--- config.mk ---
export PLATFORM = asap7
export DESIGN_NAME = ddr2_ring_controller
export DESIGN_NICKNAME = d
export VERILOG_FILES = /design/src/rtl/ddr2_ring_controller.sv
export SDC_FILE = /design/constraint.sdc
export NUM_CORES = 1
export LEC_CHECK = 0
export ABC_AREA = 0
export BUFFER_PORTS_ARGS = -buffer_cell BUFx4_ASAP7_75t_R
export CORE_MARGIN = 1
export CORE_UTILIZATION = 57
export CORNER = BC
export CTS_CLUSTER_SIZE = 30
export DETAILED_ROUTE_END_ITERATION = 7
export PLACE_DENSITY = 0.82
export SETUP_SLACK_MARGIN = 10.0
export SYNTH_ARGS = -nofsm -noshare
export SYNTH_HDL_FRONTEND = slang
export SYNTH_SLANG_ARGS = --single-unit
--- constraint.sdc ---
# times in ps, capacitances in fF
create_clock -name clk -period 320 [get_ports clk]
set_input_delay 64 -clock clk [delete_from_list [all_inputs] [get_ports clk]]
set_output_delay 64 -clock clk [all_outputs]
set_load 5 [all_outputs]
--- src/rtl/ddr2_ring_controller.sv ---
// Ring-buffer controller for an MCB port: streams input-buffer bursts into a DDR2 ring
// and reads them back in order into the output buffer.
module ddr2_ring_controller #(
  parameter int BURST_LEN  = 32,
  parameter int RATIO      = 2,
  parameter int BASE_ADDR  = 0,
  parameter int RING_BYTES = 1 << 26,
  parameter int OB_LIMIT   = 440
) (
  input  logic                  clk,
  input  logic                  reset,
  input  logic                  writes_en,
  input  logic                  reads_en,
  input  logic                  calib_done,
  output logic                  ib_re,
  input  logic [32*RATIO-1:0]   ib_data,
  input  logic [8:0]            ib_count,
  input  logic                  ib_valid,
  output logic                  ob_we,
  output logic [32*RATIO-1:0]   ob_data,
  input  logic [8:0]            ob_count,
  input  logic                  p0_cmd_full,
  input  logic                  p0_wr_full,
  input  logic                  p0_rd_empty,
  output logic                  p0_cmd_en,
  output logic [2:0]            p0_cmd_instr,
  output logic [29:0]           p0_cmd_byte_addr,
  output logic [5:0]            p0_cmd_bl_o,
  output logic                  p0_wr_en,
  output logic [31:0]           p0_wr_data,
  output logic [3:0]            p0_wr_mask,
  output logic                  p0_rd_en_o,
  input  logic [31:0]           p0_rd_data,
  output logic [29:0]           fill_bytes,
  output logic                  ring_full
);
  localparam int W = 32 * RATIO;
  localparam logic [29:0] BURST_B = 30'(4 * BURST_LEN);
  localparam logic [29:0] BASE    = 30'(BASE_ADDR);
  localparam logic [29:0] LAST    = 30'(BASE_ADDR + RING_BYTES - 4 * BURST_LEN);
  localparam logic [29:0] FULL_TH = 30'(RING_BYTES - 4 * BURST_LEN);
  localparam logic [8:0]  IB_ENT  = 9'(BURST_LEN / RATIO);
  localparam logic [11:0] OB_ENT  = 12'(BURST_LEN / RATIO);
  localparam logic [11:0] OB_LIM  = 12'(OB_LIMIT);
  localparam logic [2:0]  BEAT_LAST = 3'(RATIO - 1);
  localparam logic [6:0]  WORDS   = 7'(BURST_LEN);

  localparam logic [3:0] S_IDLE = 4'd0, S_WR_POP = 4'd1, S_WR_WAIT = 4'd2, S_WR_PUSH = 4'd3,
                         S_WR_CMD = 4'd4, S_RD_CMD = 4'd5, S_RD_POP = 4'd6, S_RD_CAP = 4'd7,
                         S_RD_PUSH = 4'd8, S_RD_NEXT = 4'd9;

  logic [3:0]   r_state;
  logic         r_prio_wr;
  logic [29:0]  r_wr_ptr, r_rd_ptr, r_fill, r_cmd_addr;
  logic [2:0]   r_cmd_instr, r_beat;
  logic [10:0]  r_rq;
  logic [11:0]  r_ob_used;
  logic [6:0]   r_words;
  logic [W-1:0] r_wbuf, r_rbuf, r_ob_data, w_rd_merge;
  logic         w_wr_elig, w_rd_elig, w_wr_cmd, w_rd_cmd, w_rq_dec;

  function automatic logic [29:0] f_next(input logic [29:0] p);
    return (p == LAST) ? BASE : p + BURST_B;
  endfunction

  assign ring_full  = r_fill > FULL_TH;
  assign w_wr_elig  = calib_done & writes_en & (ib_count >= IB_ENT) & ~ring_full & ~p0_cmd_full;
  assign w_rd_elig  = calib_done & reads_en & (r_fill >= BURST_B) &
                      (r_ob_used + OB_ENT <= OB_LIM) & ~p0_cmd_full;

  assign w_wr_cmd   = (r_state == S_WR_CMD) & ~p0_cmd_full;
  assign w_rd_cmd   = (r_state == S_RD_CMD) & ~p0_cmd_full;
  assign ib_re      = (r_state == S_WR_POP);
  assign p0_wr_en   = (r_state == S_WR_PUSH) & ~p0_wr_full;
  assign p0_rd_en_o = (r_state == S_RD_POP) & ~p0_rd_empty;
  assign p0_cmd_en  = w_wr_cmd | w_rd_cmd;
  assign ob_we      = (r_state == S_RD_PUSH);
  assign w_rq_dec   = ob_we & ((r_rq != 11'd0) | w_rd_cmd);

  assign p0_wr_data       = r_wbuf[31:0];
  assign ob_data          = r_ob_data;
  assign p0_cmd_instr     = r_cmd_instr;
  assign p0_cmd_byte_addr = r_cmd_addr;
  assign p0_cmd_bl_o      = 6'(BURST_LEN - 1);
  assign p0_wr_mask       = 4'd0;
  assign fill_bytes       = r_fill;

  // Word r_beat of the entry being assembled lands in its final lane.
  always_comb begin
    w_rd_merge = r_rbuf;
    w_rd_merge[{r_beat, 5'b0} +: 32] = p0_rd_data;
  end

  always_ff @(posedge clk) begin
    if (reset) begin
      r_fill    <= '0;
      r_rq      <= '0;
      r_ob_used <= '0;
    end else begin
      if (w_wr_cmd)
        r_fill <= r_fill + BURST_B;
      else if (w_rd_cmd && r_fill >= BURST_B)
        r_fill <= r_fill - BURST_B;
      r_rq      <= r_rq + (w_rd_cmd ? OB_ENT[10:0] : 11'd0) - (w_rq_dec ? 11'd1 : 11'd0);
      r_ob_used <= {1'b0, r_rq} + {3'b0, ob_count};
    end
  end

  always_ff @(posedge clk) begin
    if (reset) begin
      r_state     <= S_IDLE;
      r_prio_wr   <= 1'b1;
      r_wr_ptr    <= BASE;
      r_rd_ptr    <= BASE;
      r_cmd_addr  <= '0;
      r_cmd_instr <= '0;
      r_beat      <= '0;
      r_words     <= '0;
      r_wbuf      <= '0;
      r_rbuf      <= '0;
      r_ob_data   <= '0;
    end else begin
      case (r_state)
        S_IDLE: begin
          // Contention goes to whichever side did not win last time.
          if (w_wr_elig && (r_prio_wr || !w_rd_elig)) begin
            r_state   <= S_WR_POP;
            r_prio_wr <= 1'b0;
            r_words   <= '0;
          end else if (w_rd_elig) begin
            r_state     <= S_RD_CMD;
            r_prio_wr   <= 1'b1;
            r_cmd_instr <= 3'b001;
            r_cmd_addr  <= r_rd_ptr;
          end
        end
        S_WR_POP: r_state <= S_WR_WAIT;
        S_WR_WAIT: if (ib_valid) begin
          r_wbuf  <= ib_data;
          r_beat  <= '0;
          r_state <= S_WR_PUSH;
        end
        S_WR_PUSH: if (!p0_wr_full) begin
          r_wbuf  <= r_wbuf >> 32;
          r_beat  <= r_beat + 3'd1;
          r_words <= r_words + 7'd1;
          if (r_beat == BEAT_LAST) begin
            if (r_words == WORDS - 7'd1) begin
              r_state     <= S_WR_CMD;
              r_cmd_instr <= 3'b000;
              r_cmd_addr  <= r_wr_ptr;
            end else
              r_state <= S_WR_POP;
          end
        end
        S_WR_CMD: if (!p0_cmd_full) begin
          r_wr_ptr <= f_next(r_wr_ptr);
          r_state  <= S_IDLE;
        end
        S_RD_CMD: if (!p0_cmd_full) begin
          r_rd_ptr <= f_next(r_rd_ptr);
          r_words  <= '0;
          r_beat   <= '0;
          r_state  <= S_RD_POP;
        end
        S_RD_POP: if (!p0_rd_empty) r_state <= S_RD_CAP;
        S_RD_CAP: begin
          r_rbuf  <= w_rd_merge;
          r_beat  <= r_beat + 3'd1;
          r_words <= r_words + 7'd1;
          if (r_beat == BEAT_LAST) begin
            r_ob_data <= w_rd_merge;
            r_state   <= S_RD_PUSH;
          end else
            r_state <= S_RD_POP;
        end
        S_RD_PUSH: r_state <= S_RD_NEXT;
        S_RD_NEXT: begin
          r_beat  <= '0;
          r_state <= (r_words == WORDS) ? S_IDLE : S_RD_POP;
        end
        default: r_state <= S_IDLE;
      endcase
    end
  end
endmodule

======== Word level (Yosys, flattened, before mapping) ========
Cells that the tools add are included.
cells by class
  $add $sub $neg .......................... 11
  order comparisons ....................... 4
  equality and inequality tests ........... 25
  shifts and indexed selects .............. 2
  multiplexer cells ....................... 44
  bitwise logic cells ..................... 19
  reduce and logical (&&, ||, !) cells .... 21
operators with widths
  kind                      number
  $mux 30                   9
  $mux 64                   2
  $pmux 64 s2               1
  $add 30x8->30 const B     3
  $bwmux 64                 1
  $shift 32x10->64 const A  1
  $shiftx 32x10->64         1
  $eq 30x26->1 const B      2
  $pmux 30 s2               1
  $pmux 4 s10               1
  $mux 4                    9
  $ge 30x8->1 const B       1
  $gt 30x26->1 const B      1
  $mux 3                    10
  $sub 30x8->30 const B     1
  $pmux 7 s4                1
  $mux 7                    3
  $eq 4x3->1 const B        4
  $ne 2x2->1 const B        8
  $pmux 3 s5                1
  $and 1x1->1               13
  $add 11x9->12             1
  $add 12x5->12 const B     1
  $le 12x9->1 const B       1
  32 further kinds          49
storage, ports and cells
  register bits ........................... 353
  input port bits ......................... 123
  output and inout port bits .............. 175
  word-level logic and storage cells ...... 140

======== Logic depth before layout (Yosys ltp) ========
Gate-level depths: netlist (run 1).
  word-level depth ........................ 9
  mapped depth ............................ 10
  depth with buffers taken out ............ 7

======== Least setup slack after synthesis (run 1) ========
OpenSTA, ideal clock, no wires.
  kind .................................... reg-to-reg
  from .................................... reg r_state[1]
  to ...................................... reg r_wr_ptr[24]
  setup time .............................. 15.0 ps
  arrival ................................. 250.9 ps
  data required time ...................... 305.0 ps
  setup slack ............................. 54.1 ps
  cell stages (with the launch flop) ...... 9
  path buffers ............................ 1
  period minus slack after synthesis ...... 265.9 ps
  cell sequence ........................... DFFHQNx1 -> BUFx4f -> NAND2x2 -> OR4x1 -> OR5x1 -> OR4x1 -> OR4x1 -> XOR2x2 -> AND2x2
on the way
  word-level cells in the longest chain between the ends .. 2
ends and longest elaborated chain
  element                     line  RTL
  from (decl)                 52    logic [3:0] r_state;
  from (signal assigned)      180   r_state <= (r_words == WORDS) ? S_IDLE : S_RD_POP;
  $eq 4x3->1                  123   case (r_state)
  $reduce_and 2->1 (no line)  n/a
  to (signal assigned)        157   r_wr_ptr <= f_next(r_wr_ptr);
  to (decl)                   54    logic [29:0] r_wr_ptr, r_rd_ptr, r_fill, r_cmd_addr;
Every way passes these cells.
A chain may end at the register's enable or synchronous reset.

======== Worst setup path after layout (run 1) ========
  from .................................... reg r_state[0]
  to ...................................... out p0_cmd_en
on the way
  word-level cells in the longest chain between the ends .. 3
  elaborated cells between the ends (all ways) .. 5
  those cells by class .................... eq/ne: 2; bitwise: 3
ends and longest elaborated chain
  element                                line    RTL
  $eq 4x3->1, on equally long branches   71, 72
  $and 1x1->1, on equally long branches  71, 72
  $or 1x1->1 *                           76      assign p0_cmd_en = w_wr_cmd | w_rd_cmd;
  to (decl)                              25      output logic p0_cmd_en,
Every way passes the cells marked *; elsewhere a longest branch is shown, timed or not.

==> flow_metrics.tcl, run 1 <==
set metrics [dict create \
    fin_util 0.668 \
    synth_top_area_cell "DFFHQNx1" \
    required_ps 256 \
    synth_seq_area_share 0.392 \
    cts-buffers-inserted 35 \
    power.density_nw_per_um2 16500 \
    nets 2055 \
    power_frac_comb 0.322 \
    die_w_um 21.5 \
    drive_above_1_share 0.376 \
    synth-compound-area-share 0.202 \
    power_frac_clock 0.276 \
    syn_inst 1735 \
    rrSetupSlack_ps 26 \
    initial_utilization 0.581 \
    wl_mm 4.40 \
    grt_overflow 0 \
    io_pins 298 \
    vias 15252 \
    clockBufferDepth 3 \
    clock-root-buffer "BUFx4" \
    fmax_mhz 3350 \
    synth_comb_area_leader "simple AND/OR/NAND/NOR gates" \
    antenna_cells 0 \
    cap_violations 0 \
    status "finished, final reports clean" \
    async_flop_share 0 \
    irDropWorstVdd_mv 5.35 \
    ys_warn_count 1 \
    cts_sinks 291 \
    placed_area_um2 240 \
    final_cell_mix "289 x DFFHQNx1, 273 x BUFx4, 225 x INVx1, 161 x NAND2x1, 110 x AND2x2" \
    wl_per_cell_um 2.10 \
    synth_adder_area_share 0.00188 \
    finalClockSkew_ps 5.05 \
    clk_latency_ps 72 \
    drc 0 \
    first_global_vias 14187 \
    cts.clk_slew.worst_paths_ps 13 \
    ant_nets 0 \
    cp-end-kind "primary output" \
    p_int_mw 2.82 \
    synth.area.top_cells "DFFHQNx1 39%, NAND2x1 6.5%, BUFx2 5.8%, INVx1 4.6%, AND2x2 4.4%" \
    grtUsageTotal 0.113 \
    grt_max_degree 73 \
    cts_htree_levels 2 \
    finalSetupViolations 0 \
    r2r-start "r_state[0]$_SDFFE_PP0P_" \
    leakage_nw 168 \
    synth_flop_cell "DFFHQNx1" \
    min_path_cells 2 \
    synth.distinct_cells 40 \
    netlist_area_um2 217 \
    drt_pass1_iterations 4 \
    worst-r2r-cell-count 9 \
    min_from "p0_rd_data[5]" \
    layout_worst_path_cycle_share 0.932 \
    p_sw_frac 0.313 \
    tightest_slew_ps 146 \
    dp_hpwl_mm 3.14 \
    viasPerCell 7.28 \
    holdWs_ps 18.6 \
    io_buffer_count 267 \
    final_common_cell "DFFHQNx1" \
    die-area_um2 462 \
    synth_top_area_frac 0.392 \
    cts-hold-fix-buffers 0 \
    synthXorXnorAreaFrac 0.0511 \
    seqPwrFrac 0.402 \
    core_area_um2 373 \
    fin_tns_setup_ps 0 \
    min_path_type "input pin to flip-flop" \
    dp_slack_ps 23.5 \
    synth-simple-area-share 0.247 \
    synth-seq-cells 291 \
    p_sw_mw 1.28 \
    regArea_um2 84.9 \
    die_height_um 21.5 \
    path_max_fanout 5 \
    avgSynthCellArea_um2 0.125 \
    fill_cells 1932 \
    timing.rr.end "r_rbuf[7]$_SDFFE_PP0P_" \
    cts_tree "done" \
    maxSlewHeadroom 0.543 \
    gp_congestion 0.550 \
    worstSetupStartpointType "flip-flop" \
    min_to "r_rbuf[5]$_SDFFE_PP0P_" \
    final.min_clock_period_ps 298 \
    hold_viol 0 \
    drv_slew 0 \
    setup_ws_ps 21.7 \
    final_area_um2 249 \
    syn_to_final_growth_pct 15.0 \
    grt_pass1_wl_mm 6.92 \
    fp-row-count 71 \
    drt-initial-drc-count 340 \
    multi_input_area_um2 109 \
    crit_arrival_ps 234 \
    crit_type "flip-flop to primary output" \
    rsz0062_at_grt "false" \
]
==> flip-flops by register name (all words and copies together), names as in the netlist <==
signal / count
r_rbuf: 32
r_prio_wr: 1
r_beat: 3
r_state: 4
r_wr_ptr: 23
r_ob_used: 12
r_rd_ptr: 23
r_words: 7
r_rq: 11
p0_cmd_instr: 1
fill_bytes: 23
r_wbuf: 64
ob_data: 64
p0_cmd_byte_addr: 23
==> logic make-up after synthesis <==
kind of cell / count (synthesis)
fa+ha+maj: 2
flops: 291
buf+inv: 403
other cells: 2
compound gates: 380
simple gates: 588
xor+xnor: 69
==> repair_timing <==
action | in CTS | in global routing
setup buffers | 3 | 6
resized for setup | 4 | 0
endpoints found under the setup margin | 1 | 2
gates cloned | 1 | 0
pin swaps | 1 | 2
==> layer usage <==
metal	vias to the layer above	track usage	wire (um)
M1	6069	-	-
M2	8013	0.263	1620
M3	960	0.224	2060
M4	208	0.0315	510
M5	2	0.0318	205
M6	0	0	0
M7	-	0	0
==> cell usage after synthesis, types with 2 or more instances <==
library cell / count
AO222x2: 2
AND3x1: 65
OR5x1: 14
OAI21x1: 20
INVx1: 226
BUFx2: 173
NOR2x1: 61
DFFHQNx1: 291
OAI22x1: 2
AND5x1: 9
OR4x1: 28
AOI21x1: 36
NAND2x1: 162
FAx1: 2
AO32x1: 6
AOI211x1: 33
AO21x1: 95
XNOR2x2: 43
AND2x2: 110
NOR3x1: 2
XOR2x2: 26
AOI22x1: 3
AO22x1: 33
OR3x1: 80
AND4x1: 24
OA211x2: 82
OA33x2: 2
BUFx3: 2
OA21x2: 62
OR2x2: 25
NAND3x1: 7
==> worst max-delay path by stage <==
stage,slack (ps),to,from
detailed placement,24,r_rd_ptr[28]$_SDFFE_PP0P_,p0_cmd_full
global placement,27,r_rd_ptr[28]$_SDFFE_PP0P_,p0_cmd_full
CTS,10,p0_cmd_en,r_state[0]$_SDFFE_PP0P_
global route,13,p0_cmd_en,r_state[0]$_SDFFE_PP0P_
finish,22,p0_cmd_en,r_state[0]$_SDFFE_PP0P_
floorplan,54,r_wr_ptr[24]$_SDFFE_PP0P_,r_state[1]$_SDFFE_PP0P_
==> power by group through the flow <==
stage / Sequential [mW] / Clock, mW / Combinational (mW)
6_report: 1.65 / 1.13 / 1.32
2_1_floorplan: 1.66 / 0 / 1.11
3_3_place_gp: 1.69 / 0 / 1.29
4_1_cts: 1.65 / 1.14 / 1.31
3_5_place_dp: 1.69 / 0 / 1.29
5_1_grt: 1.65 / 1.19 / 1.37
==> stage by stage <==
stage | instances | total power [mW]
final | 2094 | 4.10
after global routing | 2094 | 4.22
after CTS | 2088 | 4.10
after detailed placement | 2025 | 2.99
after global placement | 2025 | 2.98
after floorplan | 1759 | 2.77
==> final cells by class <==
type | instances | area share
Clock inverter | 3 | 0.00105
Multi-Input combinational cell | 1039 | 0.437
Sequential cell | 291 | 0.341
Clock buffer | 56 | 0.0330
Timing Repair Buffer | 310 | 0.127
Tap cell | 142 | 0.0166
Inverter | 227 | 0.0400
Tie cell | 26 | 0.00457
==> worst max-delay path, cell delays in order (launching register included) <==
cell and delay [ps]:
DFFHQNx2 45, BUFx3 18, NAND2x2 9, OR4x1 36, BUFx10 22, NAND2x1 8, BUFx4 22
Power figures use the tool's default switching activity.
==> run 2: changes to the inputs <==
Settings changed: ABC_AREA 0 to 1, CORE_UTILIZATION 57 to 58, PLACE_DENSITY 0.82 to 0.83.
==> run 2 against run 1 <==
  * Combinational power grew 87%
  * Sequential power grew 5%
  * Global-route usage grew 0.41 points
  * Total power grew 31%
  * Setup slack gained 1.4 ps
  * Maximum frequency grew 0.46%
  * Final cell count grew 15%
  * Non-clock buffer count shrank 2
  * Die area grew 8.9%
  * Utilization shrank 0.35 points
  * Synthesized cell count grew 19%
  * Critical endpoint is now p0_wr_en
==> flow_metrics.tcl, run 2 <==
set metrics [dict create \
    status "finished, final reports clean" \
    wl_mm 4.96 \
    synth_flop_cell "DFFHQNx1" \
    gp_congestion 0.563 \
    yosysMostFrequentCell "INVx1" \
    cts_tree "done" \
    p_sw_mw 2.13 \
    synth.distinct_cells 41 \
    fin_tns_setup_ps 0 \
    syn_to_final_growth_pct 13.3 \
    p_int_mw 3.24 \
    netlist_area_um2 242 \
    grt_pass1_wl_mm 7.87 \
    fmax_mhz 3370 \
    tightest_slew_ps 199 \
    m2_length_mm 1.86 \
    grtUsageTotal 0.117 \
    hold_viol 0 \
    path_max_fanout 53 \
    wl_per_cell_um 2.05 \
    crit_type "flip-flop to primary output" \
    clk_latency_ps 72 \
    final_common_cell "INVx1" \
    multi_input_area_um2 129 \
    drt_pass1_iterations 4 \
    synth_top_area_cell "DFFHQNx1" \
    fp-row-count 75 \
    worstSetupStartpointType "flip-flop" \
    core_area_um2 412 \
    synthTopCellsByCount "310 x INVx1, 291 x DFFHQNx1, 193 x AO21x1, 193 x AOI21x1, 188 x NAND2x1" \
    critPathMaxStageDelay_ps 42 \
    ant_nets 0 \
    synth_top_area_frac 0.351 \
    final_cell_mix "309 x INVx1, 288 x DFFHQNx1, 272 x BUFx4, 193 x AOI21x1, 193 x AO21x1" \
    regArea_um2 84.9 \
    clock-root-buffer "BUFx4" \
    instances_no_fill 2418 \
    seqPwrFrac 0.323 \
    async_flop_share 0 \
    route.m4.wl_um 546 \
    io_pins 298 \
    drive_above_1_share 0.272 \
    maxSlewHeadroom 0.377 \
    drt-initial-drc-count 423 \
    drv_slew 0 \
    rsz0062_at_grt "true" \
    power_frac_clock 0.216 \
    leakage_nw 176 \
    die-area_um2 503 \
    cts_sinks 291 \
    power.density_nw_per_um2 19600 \
    vias 17481 \
    die_height_um 22.4 \
    synth.area.top_cells "DFFHQNx1 35%, AOI21x1 9.3%, AO21x1 7.0%, NAND2x1 6.8%, NOR2x1 6.4%" \
    syn_inst 2056 \
    fill_cells 2186 \
    fin_util 0.665 \
    grt_overflow 0 \
    p_sw_frac 0.396 \
    cts-buffers-inserted 35 \
    synth_seq_area_share 0.351 \
    clockBufferDepth 3 \
    antenna_cells 0 \
    cp_slowest_cell "DFFHQNx1" \
    die_w_um 22.4 \
    cp-end-kind "primary output" \
    grt_max_degree 92 \
    cap_violations 0 \
    place_inst 2345 \
    power_frac_comb 0.461 \
    ys_warn_count 1 \
    required_ps 256 \
    viasPerCell 7.23 \
    irDropWorstVdd_mv 7.38 \
    nets 2370 \
    cts.clk_slew.worst_paths_ps 12 \
    synth-seq-cells 291 \
    initial_utilization 0.587 \
    finalClockSkew_ps 4.37 \
    cts-hold-fix-buffers 0 \
    finalSetupViolations 0 \
    final.min_clock_period_ps 297 \
    drc 0 \
    first_global_vias 16264 \
    crit_arrival_ps 233 \
    path_cells "INVx2, AND3x4, NAND2x2, BUFx12f, NOR2x1, BUFx4" \
    min_path_type "input pin to flip-flop" \
    avgSynthCellArea_um2 0.118 \
    cts_htree_levels 2 \
    io_buffer_count 267 \
    wl_m3_mm 2.39 \
    dp_hpwl_mm 3.61 \
    layout_worst_path_cycle_share 0.928 \
]
## run 2: changes by cell type in the layout (fill, tap and decap cells not counted), moves of 26 or more
| cell | delta |
|---|---|
| OR3x1 | -77 |
| AO32x1 | +26 |
| AOI211x1 | -32 |
| AOI21x1 | +157 |
| XNOR2x2 | -40 |
| NOR2x1 | +117 |
| OAI21x1 | +46 |
| OA211x2 | -44 |
| AO22x1 | -33 |
| AND2x2 | -35 |
| INVx1 | +84 |
| NAND2x1 | +27 |
| AO21x1 | +98 |
## run 2: worst paths after layout
path,startpoint,endpoint,depth (start not counted),slack (ps)
setup / recovery,r_state[1]$_SDFFE_PP0P_,p0_wr_en,6,23
hold reg to reg,ob_data[15]$_SDFFE_PP0P_,ob_data[15]$_SDFFE_PP0P_,1,36
setup reg to reg,r_state[1]$_SDFFE_PP0P_,r_wbuf[58]$_SDFFE_PP0P_,10,29
hold / removal,ob_count[0],r_ob_used[0]$_SDFF_PP0_,3,23
## run 2: cell families after synthesis
| family | after synthesis | share of synthesized area |
|---|---|---|
| AO/OA/AOI/OAI | 599 | 0.263 |
| AND/OR/NAND/NOR | 647 | 0.258 |
| buffers and inverters | 499 | 0.117 |
| adder cells (fa/ha/maj) | 4 | 0.00277 |
| XOR/XNOR | 14 | 0.00928 |
| other | 2 | 0.000361 |
| flip-flops | 291 | 0.351 |
## run 2: critical path: cells and delay by family (launching register included)
family	cells	cell delay, ps
buf+inv	3	61
flops	1	42
simple gates	3	49
## run 2: area by class of cell
class / count / area share
well taps: 150 / 0.0160
repair buffers: 308 / 0.116
flip-flops and latches: 291 / 0.310
multi-input cells: 1264 / 0.471
clock buffers: 60 / 0.0318
tie cells: 26 / 0.00415
inverters: 319 / 0.0517
## run 2: metal layers
| layer | vias to the layer above | part of all wire | track usage |
|---|---|---|---|
| M2 | 9260 | 0.37 | 0.274 |
| M5 | 0 | 0.034 | 0.0256 |
| M4 | 195 | 0.11 | 0.0330 |
| M7 | - | 0 | 0 |
| M6 | 0 | 0 | 0 |
| M3 | 1041 | 0.48 | 0.236 |
| M1 | 6985 | - | - |
## run 2: repair_timing
action	CTS	global route
pin swaps	1	2
setup buffers	4	9
resized for setup	11	1
endpoints found under the setup margin	2	2
## run 2: metrics by stage
step	total power [mW]	hold WS [ps]	cell area (um^2)	setup WS [ps]
after CTS	5.35	18.9	273	11.9
after detailed placement	4.21	36.2	264	17.6
after floorplan	3.93	35.1	243	64.8
after global placement	4.18	35.9	264	19.3
after global routing	5.52	18.2	274	9.83
final	5.36	22.7	274	23.1
## run 2: power groups by stage
stage	logic, mW	clock network [mW]	registers, mW
2_1_floorplan	2.18	0	1.74
3_3_place_gp	2.40	0	1.77
3_5_place_dp	2.43	0	1.78
4_1_cts	2.45	1.17	1.73
5_1_grt	2.57	1.21	1.74
6_report	2.47	1.16	1.73
